### config.mk
export PLATFORM = asap7
export DESIGN_NAME = mips_multicycle_control
export DESIGN_NICKNAME = d
export VERILOG_FILES = /design/src/rtl/mips_multicycle_control.sv
export SDC_FILE = /design/constraint.sdc
export NUM_CORES = 1
export LEC_CHECK = 0
export BUFFER_PORTS_ARGS = -buffer_cell BUFx2_ASAP7_75t_R
export CAP_MARGIN = 20
export CORE_AREA = 0.5 0.5 5.7 5.9
export CORNER = TC
export DETAILED_ROUTE_END_ITERATION = 8
export DIE_AREA = 0 0 6.2 6.4
export PLACE_DENSITY = 0.78
export SYNTH_ARGS = -nofsm -noshare
export SYNTH_HDL_FRONTEND = slang
export SYNTH_SLANG_ARGS = --single-unit
### constraint.sdc
# times in ps, capacitances in fF
create_clock -name clk -period 280 [get_ports clk]
set_input_delay 28 -clock clk [delete_from_list [all_inputs] [get_ports clk]]
set_output_delay 28 -clock clk [all_outputs]
set_load 0.5 [all_outputs]
### src/rtl/mips_multicycle_control.sv
// Multicycle MIPS main control FSM.
// Sequences fetch/decode/execute phases and drives datapath selects and enables.
module mips_multicycle_control #(
  parameter bit RESUME_ON_TRAP = 1'b0
) (
  input  logic       clk,
  input  logic       resetN,
  input  logic [5:0] opcode,
  input  logic [5:0] funct,
  input  logic       zeroFlag,
  output logic [3:0] aluOperation,
  output logic       aluSrcA,
  output logic [1:0] aluSrcB,
  output logic       pcWrite,
  output logic [1:0] pcSrc,
  output logic       iOrD,
  output logic       memRead,
  output logic       memWrite,
  output logic       irWrite,
  output logic       regWrite,
  output logic       regDst,
  output logic       memToReg,
  output logic [3:0] state,
  output logic       illegalOp
);

  typedef enum logic [3:0] {
    S_IDLE   = 4'd0,
    S_FETCH  = 4'd1,
    S_DECODE = 4'd2,
    S_MEMADR = 4'd3,
    S_MEMRD  = 4'd4,
    S_MEMWB  = 4'd5,
    S_MEMWR  = 4'd6,
    S_REXEC  = 4'd7,
    S_RWB    = 4'd8,
    S_BRANCH = 4'd9,
    S_JUMP   = 4'd10,
    S_IEXEC  = 4'd11,
    S_IWB    = 4'd12,
    S_TRAP   = 4'd13
  } state_t;

  localparam logic [5:0] OP_R    = 6'b000000;
  localparam logic [5:0] OP_LW   = 6'b100011;
  localparam logic [5:0] OP_SW   = 6'b101011;
  localparam logic [5:0] OP_BEQ  = 6'b000100;
  localparam logic [5:0] OP_BNE  = 6'b000101;
  localparam logic [5:0] OP_J    = 6'b000010;
  localparam logic [5:0] OP_ADDI = 6'b001000;
  localparam logic [5:0] OP_ANDI = 6'b001100;
  localparam logic [5:0] OP_ORI  = 6'b001101;
  localparam logic [5:0] OP_SLTI = 6'b001010;

  state_t r_state;
  state_t w_next;

  always_ff @(posedge clk or negedge resetN) begin
    if (!resetN) r_state <= S_IDLE;
    else         r_state <= w_next;
  end

  assign state = r_state;

  always_comb begin
    w_next       = S_TRAP;
    aluOperation = 4'b0000;
    aluSrcA      = 1'b0;
    aluSrcB      = 2'b00;
    pcWrite      = 1'b0;
    pcSrc        = 2'b00;
    iOrD         = 1'b0;
    memRead      = 1'b0;
    memWrite     = 1'b0;
    irWrite      = 1'b0;
    regWrite     = 1'b0;
    regDst       = 1'b0;
    memToReg     = 1'b0;
    illegalOp    = 1'b0;
    unique case (r_state)
      S_IDLE: w_next = S_FETCH;
      S_FETCH: begin
        memRead      = 1'b1;
        irWrite      = 1'b1;
        aluSrcB      = 2'b01;
        aluOperation = 4'b0001;
        pcWrite      = 1'b1;
        w_next       = S_DECODE;
      end
      S_DECODE: begin
        aluSrcB      = 2'b11;
        aluOperation = 4'b0001;
        case (opcode)
          OP_R:          w_next = S_REXEC;
          OP_LW, OP_SW:  w_next = S_MEMADR;
          OP_BEQ, OP_BNE: w_next = S_BRANCH;
          OP_J:          w_next = S_JUMP;
          OP_ADDI, OP_ANDI,
          OP_ORI, OP_SLTI: w_next = S_IEXEC;
          default:       w_next = S_TRAP;
        endcase
      end
      S_MEMADR: begin
        aluSrcA      = 1'b1;
        aluSrcB      = 2'b10;
        aluOperation = 4'b0001;
        w_next       = (opcode == OP_SW) ? S_MEMWR : S_MEMRD;
      end
      S_MEMRD: begin
        iOrD    = 1'b1;
        memRead = 1'b1;
        w_next  = S_MEMWB;
      end
      S_MEMWB: begin
        regWrite = 1'b1;
        memToReg = 1'b1;
        w_next   = S_FETCH;
      end
      S_MEMWR: begin
        iOrD     = 1'b1;
        memWrite = 1'b1;
        w_next   = S_FETCH;
      end
      S_REXEC: begin
        aluSrcA = 1'b1;
        w_next  = S_RWB;
        case (funct)
          6'b100000: aluOperation = 4'b0001;
          6'b100010: aluOperation = 4'b0010;
          6'b011000: aluOperation = 4'b0011;
          6'b011010: aluOperation = 4'b0100;
          6'b100100: aluOperation = 4'b0101;
          6'b100101: aluOperation = 4'b0110;
          6'b100111: aluOperation = 4'b0111;
          6'b101010: aluOperation = 4'b1000;
          6'b100110: aluOperation = 4'b1001;
          default:   w_next = S_TRAP;
        endcase
      end
      S_RWB: begin
        regWrite = 1'b1;
        regDst   = 1'b1;
        w_next   = S_FETCH;
      end
      S_IEXEC: begin
        aluSrcA = 1'b1;
        aluSrcB = 2'b10;
        w_next  = S_IWB;
        case (opcode)
          OP_ADDI: aluOperation = 4'b0001;
          OP_ANDI: aluOperation = 4'b0101;
          OP_ORI:  aluOperation = 4'b0110;
          OP_SLTI: aluOperation = 4'b1000;
          default: aluOperation = 4'b0000;
        endcase
      end
      S_IWB: begin
        regWrite = 1'b1;
        w_next   = S_FETCH;
      end
      S_BRANCH: begin
        aluSrcA      = 1'b1;
        aluOperation = 4'b0010;
        pcSrc        = 2'b01;
        // bne differs from beq only in opcode bit 0
        pcWrite      = opcode[0] ? ~zeroFlag : zeroFlag;
        w_next       = S_FETCH;
      end
      S_JUMP: begin
        pcWrite = 1'b1;
        pcSrc   = 2'b10;
        w_next  = S_FETCH;
      end
      S_TRAP: begin
        illegalOp = 1'b1;
        w_next    = RESUME_ON_TRAP ? S_FETCH : S_TRAP;
      end
      default: w_next = S_TRAP;
    endcase
  end

endmodule

# After elaboration in Yosys (flattened, before gate mapping)
# Cells that the tools add are included.
[classes]
n_bitwise = 1
magnitude_cmp = 0
mul = 0
muxes = 20
reduce_logical = 14
n_eq_ne = 31
n_addsub = 0
shifts = 0
n_div = 0
[ops]
columns = ["op", "count"]
rows = [
  ["equality test 6 bit, second input constant", 9],
  ["one-hot mux 4 bit (9 select lines)", 1],
  ["one-hot mux 4 bit (4 select lines)", 2],
  ["one-hot mux 4 bit (7 select lines)", 1],
  ["equality test 4 bit, second input constant", 6],
  ["equality test 6 x 4 -> 1 bit, second input constant", 4],
  ["one-hot mux 4 bit (5 select lines)", 1],
  ["equality test 4 x 3 -> 1 bit, second input constant", 4],
  ["equality test 6 x 3 -> 1 bit, second input constant", 2],
  ["equality test 6 x 5 -> 1 bit, second input constant", 2],
  ["OR reduction 2 bit", 6],
  ["2-to-1 mux 1 bit", 10],
  ["OR reduction 9 bit", 1],
  ["equality test 4 x 2 -> 1 bit, second input constant", 2],
  ["OR reduction 4 bit", 2],
  ["OR reduction 7 bit", 1],
  ["equality test 6 x 2 -> 1 bit, second input constant", 1],
  ["zero test 6 bit", 1],
  ["one-hot mux 2 bit (3 select lines)", 1],
  ["OR reduction 3 bit", 2],
  ["equality test 4 x 1 -> 1 bit, second input constant", 1],
  ["zero test 4 bit", 1],
  ["one-hot mux 2 bit (2 select lines)", 1],
  ["2-to-1 mux 3 bit", 1],
  ["other kinds (3)", 3],
]
[totals]
ff_bits = 4
latch_bits = 0
elab_cells = 67
mem_count = 0
ram_bits = 0
mem_bits_ro = 0

# Longest topological paths before layout
# Gate-level depths: netlist (run 1).
[depth]
word_depth = 4
mapped_depth = 6
depth_no_buf = 5

# Least setup slack after synthesis (run 1)
# OpenSTA, ideal clock, no wires.
[synth_timing]
path_kind = "register to output"
from = "register r_state[3], in the netlist state[3]"
to = "output port aluOperation[3]"
path_buffers = 1
t_required_ps = 252.0
path_slack_ps = 43.9
path_stages_with_launch = 6
arrival_time_ps = 208.1
path_cell_list = "DFFASRHQNx1 -> BUFx6f -> OR4x1 -> OR4x1 -> OR4x1 -> OAI21x1"
[synth_via]
elab_chain_len = 3
word_cells_on_any_way = 8
[synth_lines]
columns = ["item", "line_no", "text"]
rows = [
  ["start, declared", "55", "state_t r_state;"],
  ["start signal, assigned", "60", "else r_state <= w_next;"],
  ["equality test 4 x 2 -> 1 bit or equality test 4 x 1 -> 1 bit (tied branches)", "80", "unique case (r_state)"],
  ["OR reduction 3 bit (no line)", "--", ""],
  ["one-hot mux 4 bit (4 select lines) *", "80", ""],
  ["end, declared", "11", "output logic [3:0] aluOperation,"],
]
# Every way passes the cells marked *; elsewhere a longest branch is shown, timed or not.

# Worst setup path in the final report (run 1)
[layout_timing]
from = "register r_state[0], in the netlist state[0]"
to = "output port aluOperation[3]"
# Same word-level chain as after synthesis.

==> results by group, run 1 <==
Status
  – Outcome: finished, final reports clean

Clock network
  – H-tree depth: 1
  – Root Driver: BUFx2
  – Clock latency on the worst-skew pair: around 34 ps
  – Clock buffer depth: 2
  – CTS tree: built
  – CTS Buf Count: 3
  – Worst-path clk slew: a little over 9 ps
  – Setup bufs post-CTS: 0
  – TritonCTS Sinks: 4

STA
  – Clk_skew: roughly 1.1 ps
  – Slew @ Worst Pin: 49.5 ps
  – Crit path time final: 275 ps
  – Highest clock rate: about 3.6 GHz
  – Relative slew slack: 0.845
  – Fin crit share: 0.981
  – Final hold viol count: 0
  – RSZ-0062 raised after global routing: no
  – Setup TNS: 0 ps
  – Final slew viol count: 0
  – Final setup viols: 0

Finish
  – Storage cell area: ~1.5 sq um
  – Area occupied by multi-input gates: about 9.6 sq um
  – Fillers: ~150
  – NumNets Final: 180
  – Most frequent cells in the layout: 39 x BUFx2, 17 x AO21x1, 13 x INVx1
  – Max reg flops: 4
  – Antenna Cells: 0
  – Area delta synth->final: 30.1%
  – Share of layout cells above drive strength 1: 0.442
  – Commonest non-fill, non-tap cell in the layout: BUFx2

Floorplan
  – Die Width: 6.20 um
  – Die Y: 6.40 um
  – Core footprint: approximately 26 sq um
  – Number of cell rows: 19
  – Ports: 37
  – Starting Density: 0.485
  – Die Area: between 30 and 40 sq um

Detailed routing
  – Vias per std cell: 6.55
  – 1st-pass router iterations: 2
  – Avg WL per Cell: between 1 and 1.5 um
  – WL final: ~300 um
  – DRC: 0
  – 1st-iter DRT viols: 21
  – Detailed-route via count: roughly 1300
  – Post-DRT Antenna Nets: 0

Worst hold path
  – Min-delay worst type: primary input to async pin

Critical path
  – WP data arrival: 247 ps
  – Setup crit end kind: primary output
  – CP Data Required Time: 252 ps
  – CP Class: register to primary output
  – CP Capture Point: aluOperation[3]
  – RR Startpoint: state[0]
  – R2R Path End: state[0]
  – Reg2reg setup slack: 37 ps
  – Critical path origin: state[0]
  – Worst Reg-to-Reg Cells: 6
  – Worst-path maximum fanout: 2
  – Startpoint types: register

Flow run
  – Max-cap check violation count: 0

Placed design
  – DP HPWL: about 240 um
  – I/O Buffers: 36
  – GPL Wtd Cong: 0.481

Logic synthesis
  – Seq cells post-synth: 4
  – Synthesized area per cell: ~0.1 sq um
  – Seq/Total Area, Yosys: 0.119
  – Gate Count Post-Synth: between 100 and 150
  – Mapped Area: between 10 and 15 sq um
  – Yosys cell types: 30
  – Fraction of registers with async set/reset: 1.00
  – YS warnings: 1
  – Post-synth top flop: DFFASRHQNx1

Power and ir drop
  – Total Power: between 200 and 300 uW
  – VDD IR max: approximately 8.3 mV
  – Power density over the cells: between 15000 and 20000 mW/mm^2
  – Lkg Pwr: 13.9 nW

Global route
  – GRT Residual Overflow: 0
  – Number of global-route vias before repair: 1243
  – Gr usage total: 0.0952
  – Largest net degree at the start of global routing: 17
  – First-pass GRT wire length: between 400 and 500 um
-- metal layers --
layer | vias to the layer above | GRT usage | routed length (um)
M1 | 526 | - | -
M2 | 674 | 0.224 | 102
M3 | 105 | 0.201 | 154
M4 | 12 | 0.00796 | 35
M5 | 0 | 0.0282 | 7
M6 | 0 | 0 | 0
M7 | - | 0 | 0
-- layout make-up --
type | count | area share
inverter | 17 | 0.0482
tap | 38 | 0.0667
clock buffer | 3 | 0.0132
timing repair buffer | 41 | 0.191
tie | 4 | 0.0105
sequential | 4 | 0.0912
multi-input combinational | 94 | 0.579
-- timing repair --
item,in CTS,in global routing
gates resized for setup,1,7
endpoints found under the setup margin,1,4
hold buffers,1,0
endpoints found under the hold margin,4,0
pin swaps,0,3
-- worst max-delay path, cell delays in order (launching register included) --
cell,delay [ps]
DFFASRHQNx1,64
OR4x1,46
OR4x1,37
OR4x1,37
OAI21x1,10
BUFx3,19
-- cell usage after synthesis, types with 2 or more instances --
cell,instances,share of area
AO21x1,17,0.12
INVx1,13,0.045
AND3x1,10,0.068
AND2x2,8,0.055
OA21x2,7,0.056
NAND2x1,6,0.041
NOR2x1,6,0.041
OR5x1,6,0.055
AND4x1,5,0.040
OR4x1,5,0.040
BUFx2,4,0.023
DFFASRHQNx1,4,0.12
INVx2,4,0.018
OR3x1,4,0.027
AND5x1,3,0.027
AOI211x1,3,0.041
BUFx6f,3,0.034
AND4x2,2,0.018
BUFx3,2,0.014
OAI21x1,2,0.018
OR2x2,2,0.014
-- worst min-delay path by stage --
stage	from	endpoint	slack (ps)
4_1_cts	resetN	state[0]	0.7
2_1_floorplan	resetN	state[0]	7
3_5_place_dp	resetN	state[1]	23
5_1_grt	resetN	state[1]	2
3_3_place_gp	resetN	state[1]	23
6_report	resetN	state[0]	2
-- stage by stage --
step                      area [sq um]  setup WS (ps)  cells  hold slack [ps]   util
after floorplan                   12.9           43.9    128             6.84      -
after global placement            16.1           37.0    197             22.6  0.611
after detailed placement          16.1           29.7    197             22.6  0.611
after CTS                         16.4           1.40    201            0.725  0.624
after global routing              16.6         0.0817    201             1.65  0.632
final                             16.6           5.44    201             2.11  0.632
-- kinds of logic after synthesis --
group | share of synthesized area
other | 0.00342
AOI/OAI and AO/OA | 0.261
xor gates and xnor gates | 0.0263
buffers and inverters | 0.134
and+or+nand+nor | 0.457
DFF | 0.119
-- power breakdown --
part           total (mW)  switching (mW)  internal [mW]
registers          0.0356         0.00753         0.0280
logic               0.240           0.116          0.124
clock network      0.0172         0.00640         0.0107
(Power assumes the default switching activity.)
==> run 2: changes to the inputs <==
--- a/config.mk
+++ b/config.mk
@@ -6,7 +6,6 @@
 export NUM_CORES = 1
 export LEC_CHECK = 0
 export BUFFER_PORTS_ARGS = -buffer_cell BUFx2_ASAP7_75t_R
-export CAP_MARGIN = 20
 export CORE_AREA = 0.5 0.5 5.7 5.9
 export CORNER = TC
 export DETAILED_ROUTE_END_ITERATION = 8
==> constraint.sdc (replaced) <==
# times in ps, capacitances in fF
create_clock -name clk -period 290 [get_ports clk]
set_input_delay 29 -clock clk [delete_from_list [all_inputs] [get_ports clk]]
set_output_delay 29 -clock clk [all_outputs]
set_load 0.5 [all_outputs]
==> results by group, run 2 (same netlist as run 1, synthesis figures left out) <==
Placed design
  – DP HPWL: 233 um (was 242 um)
  – I/O Buffers: 36 (unchanged)
  – GPL Wtd Cong: 0.482 (was 0.481)
  – Post-Place Cells: 197 (unchanged)
  – Area of placed instances: 16.1 sq um (unchanged)

Critical path
  – Setup crit end kind: primary output (unchanged)
  – R2R Path End: state[0] (unchanged)
  – Worst Reg-to-Reg Cells: 6 (unchanged)
  – CP Data Required Time: 261 ps (was 252 ps)
  – Slowest cell on crit path: DFFASRHQNx1 (unchanged)
  – CP Class: register to primary output (unchanged)
  – Worst-path cell chain: BUFx3 -> NOR2x2 -> AND5x1 -> AO221x1 -> BUFx2 (was OR4x1 -> OR4x1 -> OR4x1 -> OAI21x1 -> BUFx3)
  – Reg2reg setup slack: 40 ps (was 37 ps)
  – Startpoint types: register (unchanged)
  – CP Capture Point: aluOperation[1] (was aluOperation[3])
  – CP max stage delay: 60 ps (was 64 ps)
  – WP data arrival: 249 ps (was 247 ps)
  – Worst-path maximum fanout: 16 (was 2)
  – RR Startpoint: state[0] (unchanged)
  – Critical path origin: state[3] (was state[0])

Flow run
  – Max-cap check violation count: 0 (unchanged)

STA
  – Setup TNS: 0 ps (unchanged)
  – Clk_skew: 1.80 ps (was 1.07 ps)
  – Highest clock rate: ~3.6 GHz
  – Final slew viol count: 0 (unchanged)
  – Final setup viols: 0 (unchanged)
  – Fin crit share: 0.959
  – Final hold viol count: 0 (unchanged)
  – RSZ-0062 raised after global routing: no (unchanged)
  – Relative slew slack: 0.849 (was 0.845)
  – Slew @ Worst Pin: 48.5 ps (was 49.5 ps)
  – Crit path time final: ~280 ps

Finish
  – Storage cell area: 1.52 sq um (unchanged)
  – NumNets Final: 180 (unchanged)
  – Max reg flops: 4 (unchanged)
  – Most frequent cells in the layout: 40 x BUFx2, 17 x AO21x1, 13 x INVx1 (was 39 x BUFx2, 17 x AO21x1, 13 x INVx1)
  – Final instance area: 16.4 sq um (was 16.6 sq um)
  – Antenna Cells: 0 (unchanged)
  – Area delta synth->final: 28.7% (was 30.1%)
  – Share of layout cells above drive strength 1: 0.442 (unchanged)
  – Commonest non-fill, non-tap cell in the layout: BUFx2 (unchanged)
  – Fillers: 151 (was 147)
  – Area occupied by multi-input gates: 9.56 sq um (was 9.62 sq um)
  – Finished Layout Cells: 201 (unchanged)

Floorplan
  – Ports: 37 (unchanged)
  – Core footprint: 26.3 sq um (unchanged)
  – Number of cell rows: 19 (unchanged)
  – Die Width: 6.20 um (unchanged)
  – Die Area: 39.7 sq um (unchanged)
  – Die Y: 6.40 um (unchanged)
  – Starting Density: 0.485 (unchanged)

Clock network
  – Clock buffer depth: 2 (unchanged)
  – Root Driver: BUFx2 (unchanged)
  – Setup bufs post-CTS: 0 (unchanged)
  – CTS Buf Count: 3 (unchanged)
  – Clock latency on the worst-skew pair: 35 ps (was 34 ps)
  – Worst-path clk slew: 11 ps (was 9 ps)
  – CTS tree: built (unchanged)
  – H-tree depth: 1 (unchanged)
  – TritonCTS Sinks: 4 (unchanged)

Detailed routing
  – 1st-pass router iterations: 2 (unchanged)
  – DRC: 0 (unchanged)
  – Post-DRT Antenna Nets: 0 (unchanged)
  – WL final: 287 um (was 300 um)
  – 1st-iter DRT viols: 47 (was 21)
  – Vias per std cell: 6.50 (was 6.55)
  – Avg WL per Cell: 1.43 um (was 1.49 um)
  – Detailed-route via count: 1307 (was 1317)

Global route
  – First-pass GRT wire length: 479 um (was 486 um)
  – Largest net degree at the start of global routing: 17 (unchanged)
  – Gr usage total: 0.0917 (was 0.0952)
  – GRT Residual Overflow: 0 (unchanged)
  – Number of global-route vias before repair: 1209 (was 1243)

Power and ir drop
  – Power density over the cells: 16700 mW/mm^2 (was 17600 mW/mm^2)
  – Lkg Pwr: 13.5 nW (was 13.9 nW)
  – VDD IR max: 6.65 mV (was 8.30 mV)

Status
  – Outcome: finished, final reports clean (unchanged)

Worst hold path
  – Min-delay worst type: primary input to async pin (unchanged)
-- run 2: cell count changes in the layout (fill, tap and decap cells not counted) --
cell    previous run  this run
BUFx6f             2         0
AND2x2             7         8
AND2x4             1         0
BUFx2             39        40
BUFx3              3         4
-- run 2: final cells by class --
cell class	count	area share
Multi-Input combinational cell	94	0.582
Timing Repair Buffer	41	0.185
Sequential cell	4	0.0923
Tap cell	38	0.0674
Inverter	17	0.0488
Clock buffer	3	0.0133
Tie cell	4	0.0106
-- run 2: how the worst min path moves through the flow --
stage                to   start  slack (ps)
6_report       state[2]  resetN           2
5_1_grt        state[2]  resetN           2
4_1_cts        state[2]  resetN           1
3_5_place_dp   state[2]  resetN          24
3_3_place_gp   state[2]  resetN          23
2_1_floorplan  state[0]  resetN           8
-- run 2: power by group --
part	switching, mW	leakage, nW	internal, mW
Sequential	0.00585	0.660	0.0270
Combinational	0.110	12.6	0.114
Clock	0.00685	0.205	0.0104
-- run 2: metal layers --
layer,vias up,wire length [um],GRT usage
M1,525,-,-
M2,667,99,0.224
M3,103,143,0.189
M4,12,36,0.00683
M5,0,8,0.0261
M6,0,0,0
M7,-,0,0
-- run 2: timing repair --
action,in CTS,in global routing
hold buffers,1,0
hold endpoints to repair,4,0
gates resized for setup,0,1
setup endpoints to repair,0,1
-- run 2: through the flow --
stage / setup WS (ps) / hold slack (ps) / utilization / power, mW
floorplan: 52.9 / 7.84 / - / 0.198
global placement: 44.8 / 23.5 / 0.611 / 0.253
detailed placement: 42.3 / 23.6 / 0.611 / 0.255
CTS: 5.35 / 1.10 / 0.622 / 0.273
global route: 6.89 / 2.19 / 0.624 / 0.286
finish: 11.8 / 2.13 / 0.624 / 0.274
-- run 2: critical path: cells and delay by family, from the launching register on --
kind                   cells  cell delay, ps
AND/OR/NAND/NOR            2              69
flip-flops                 1              60
buffers and inverters      2              57
AO/OA/AOI/OAI              1              28
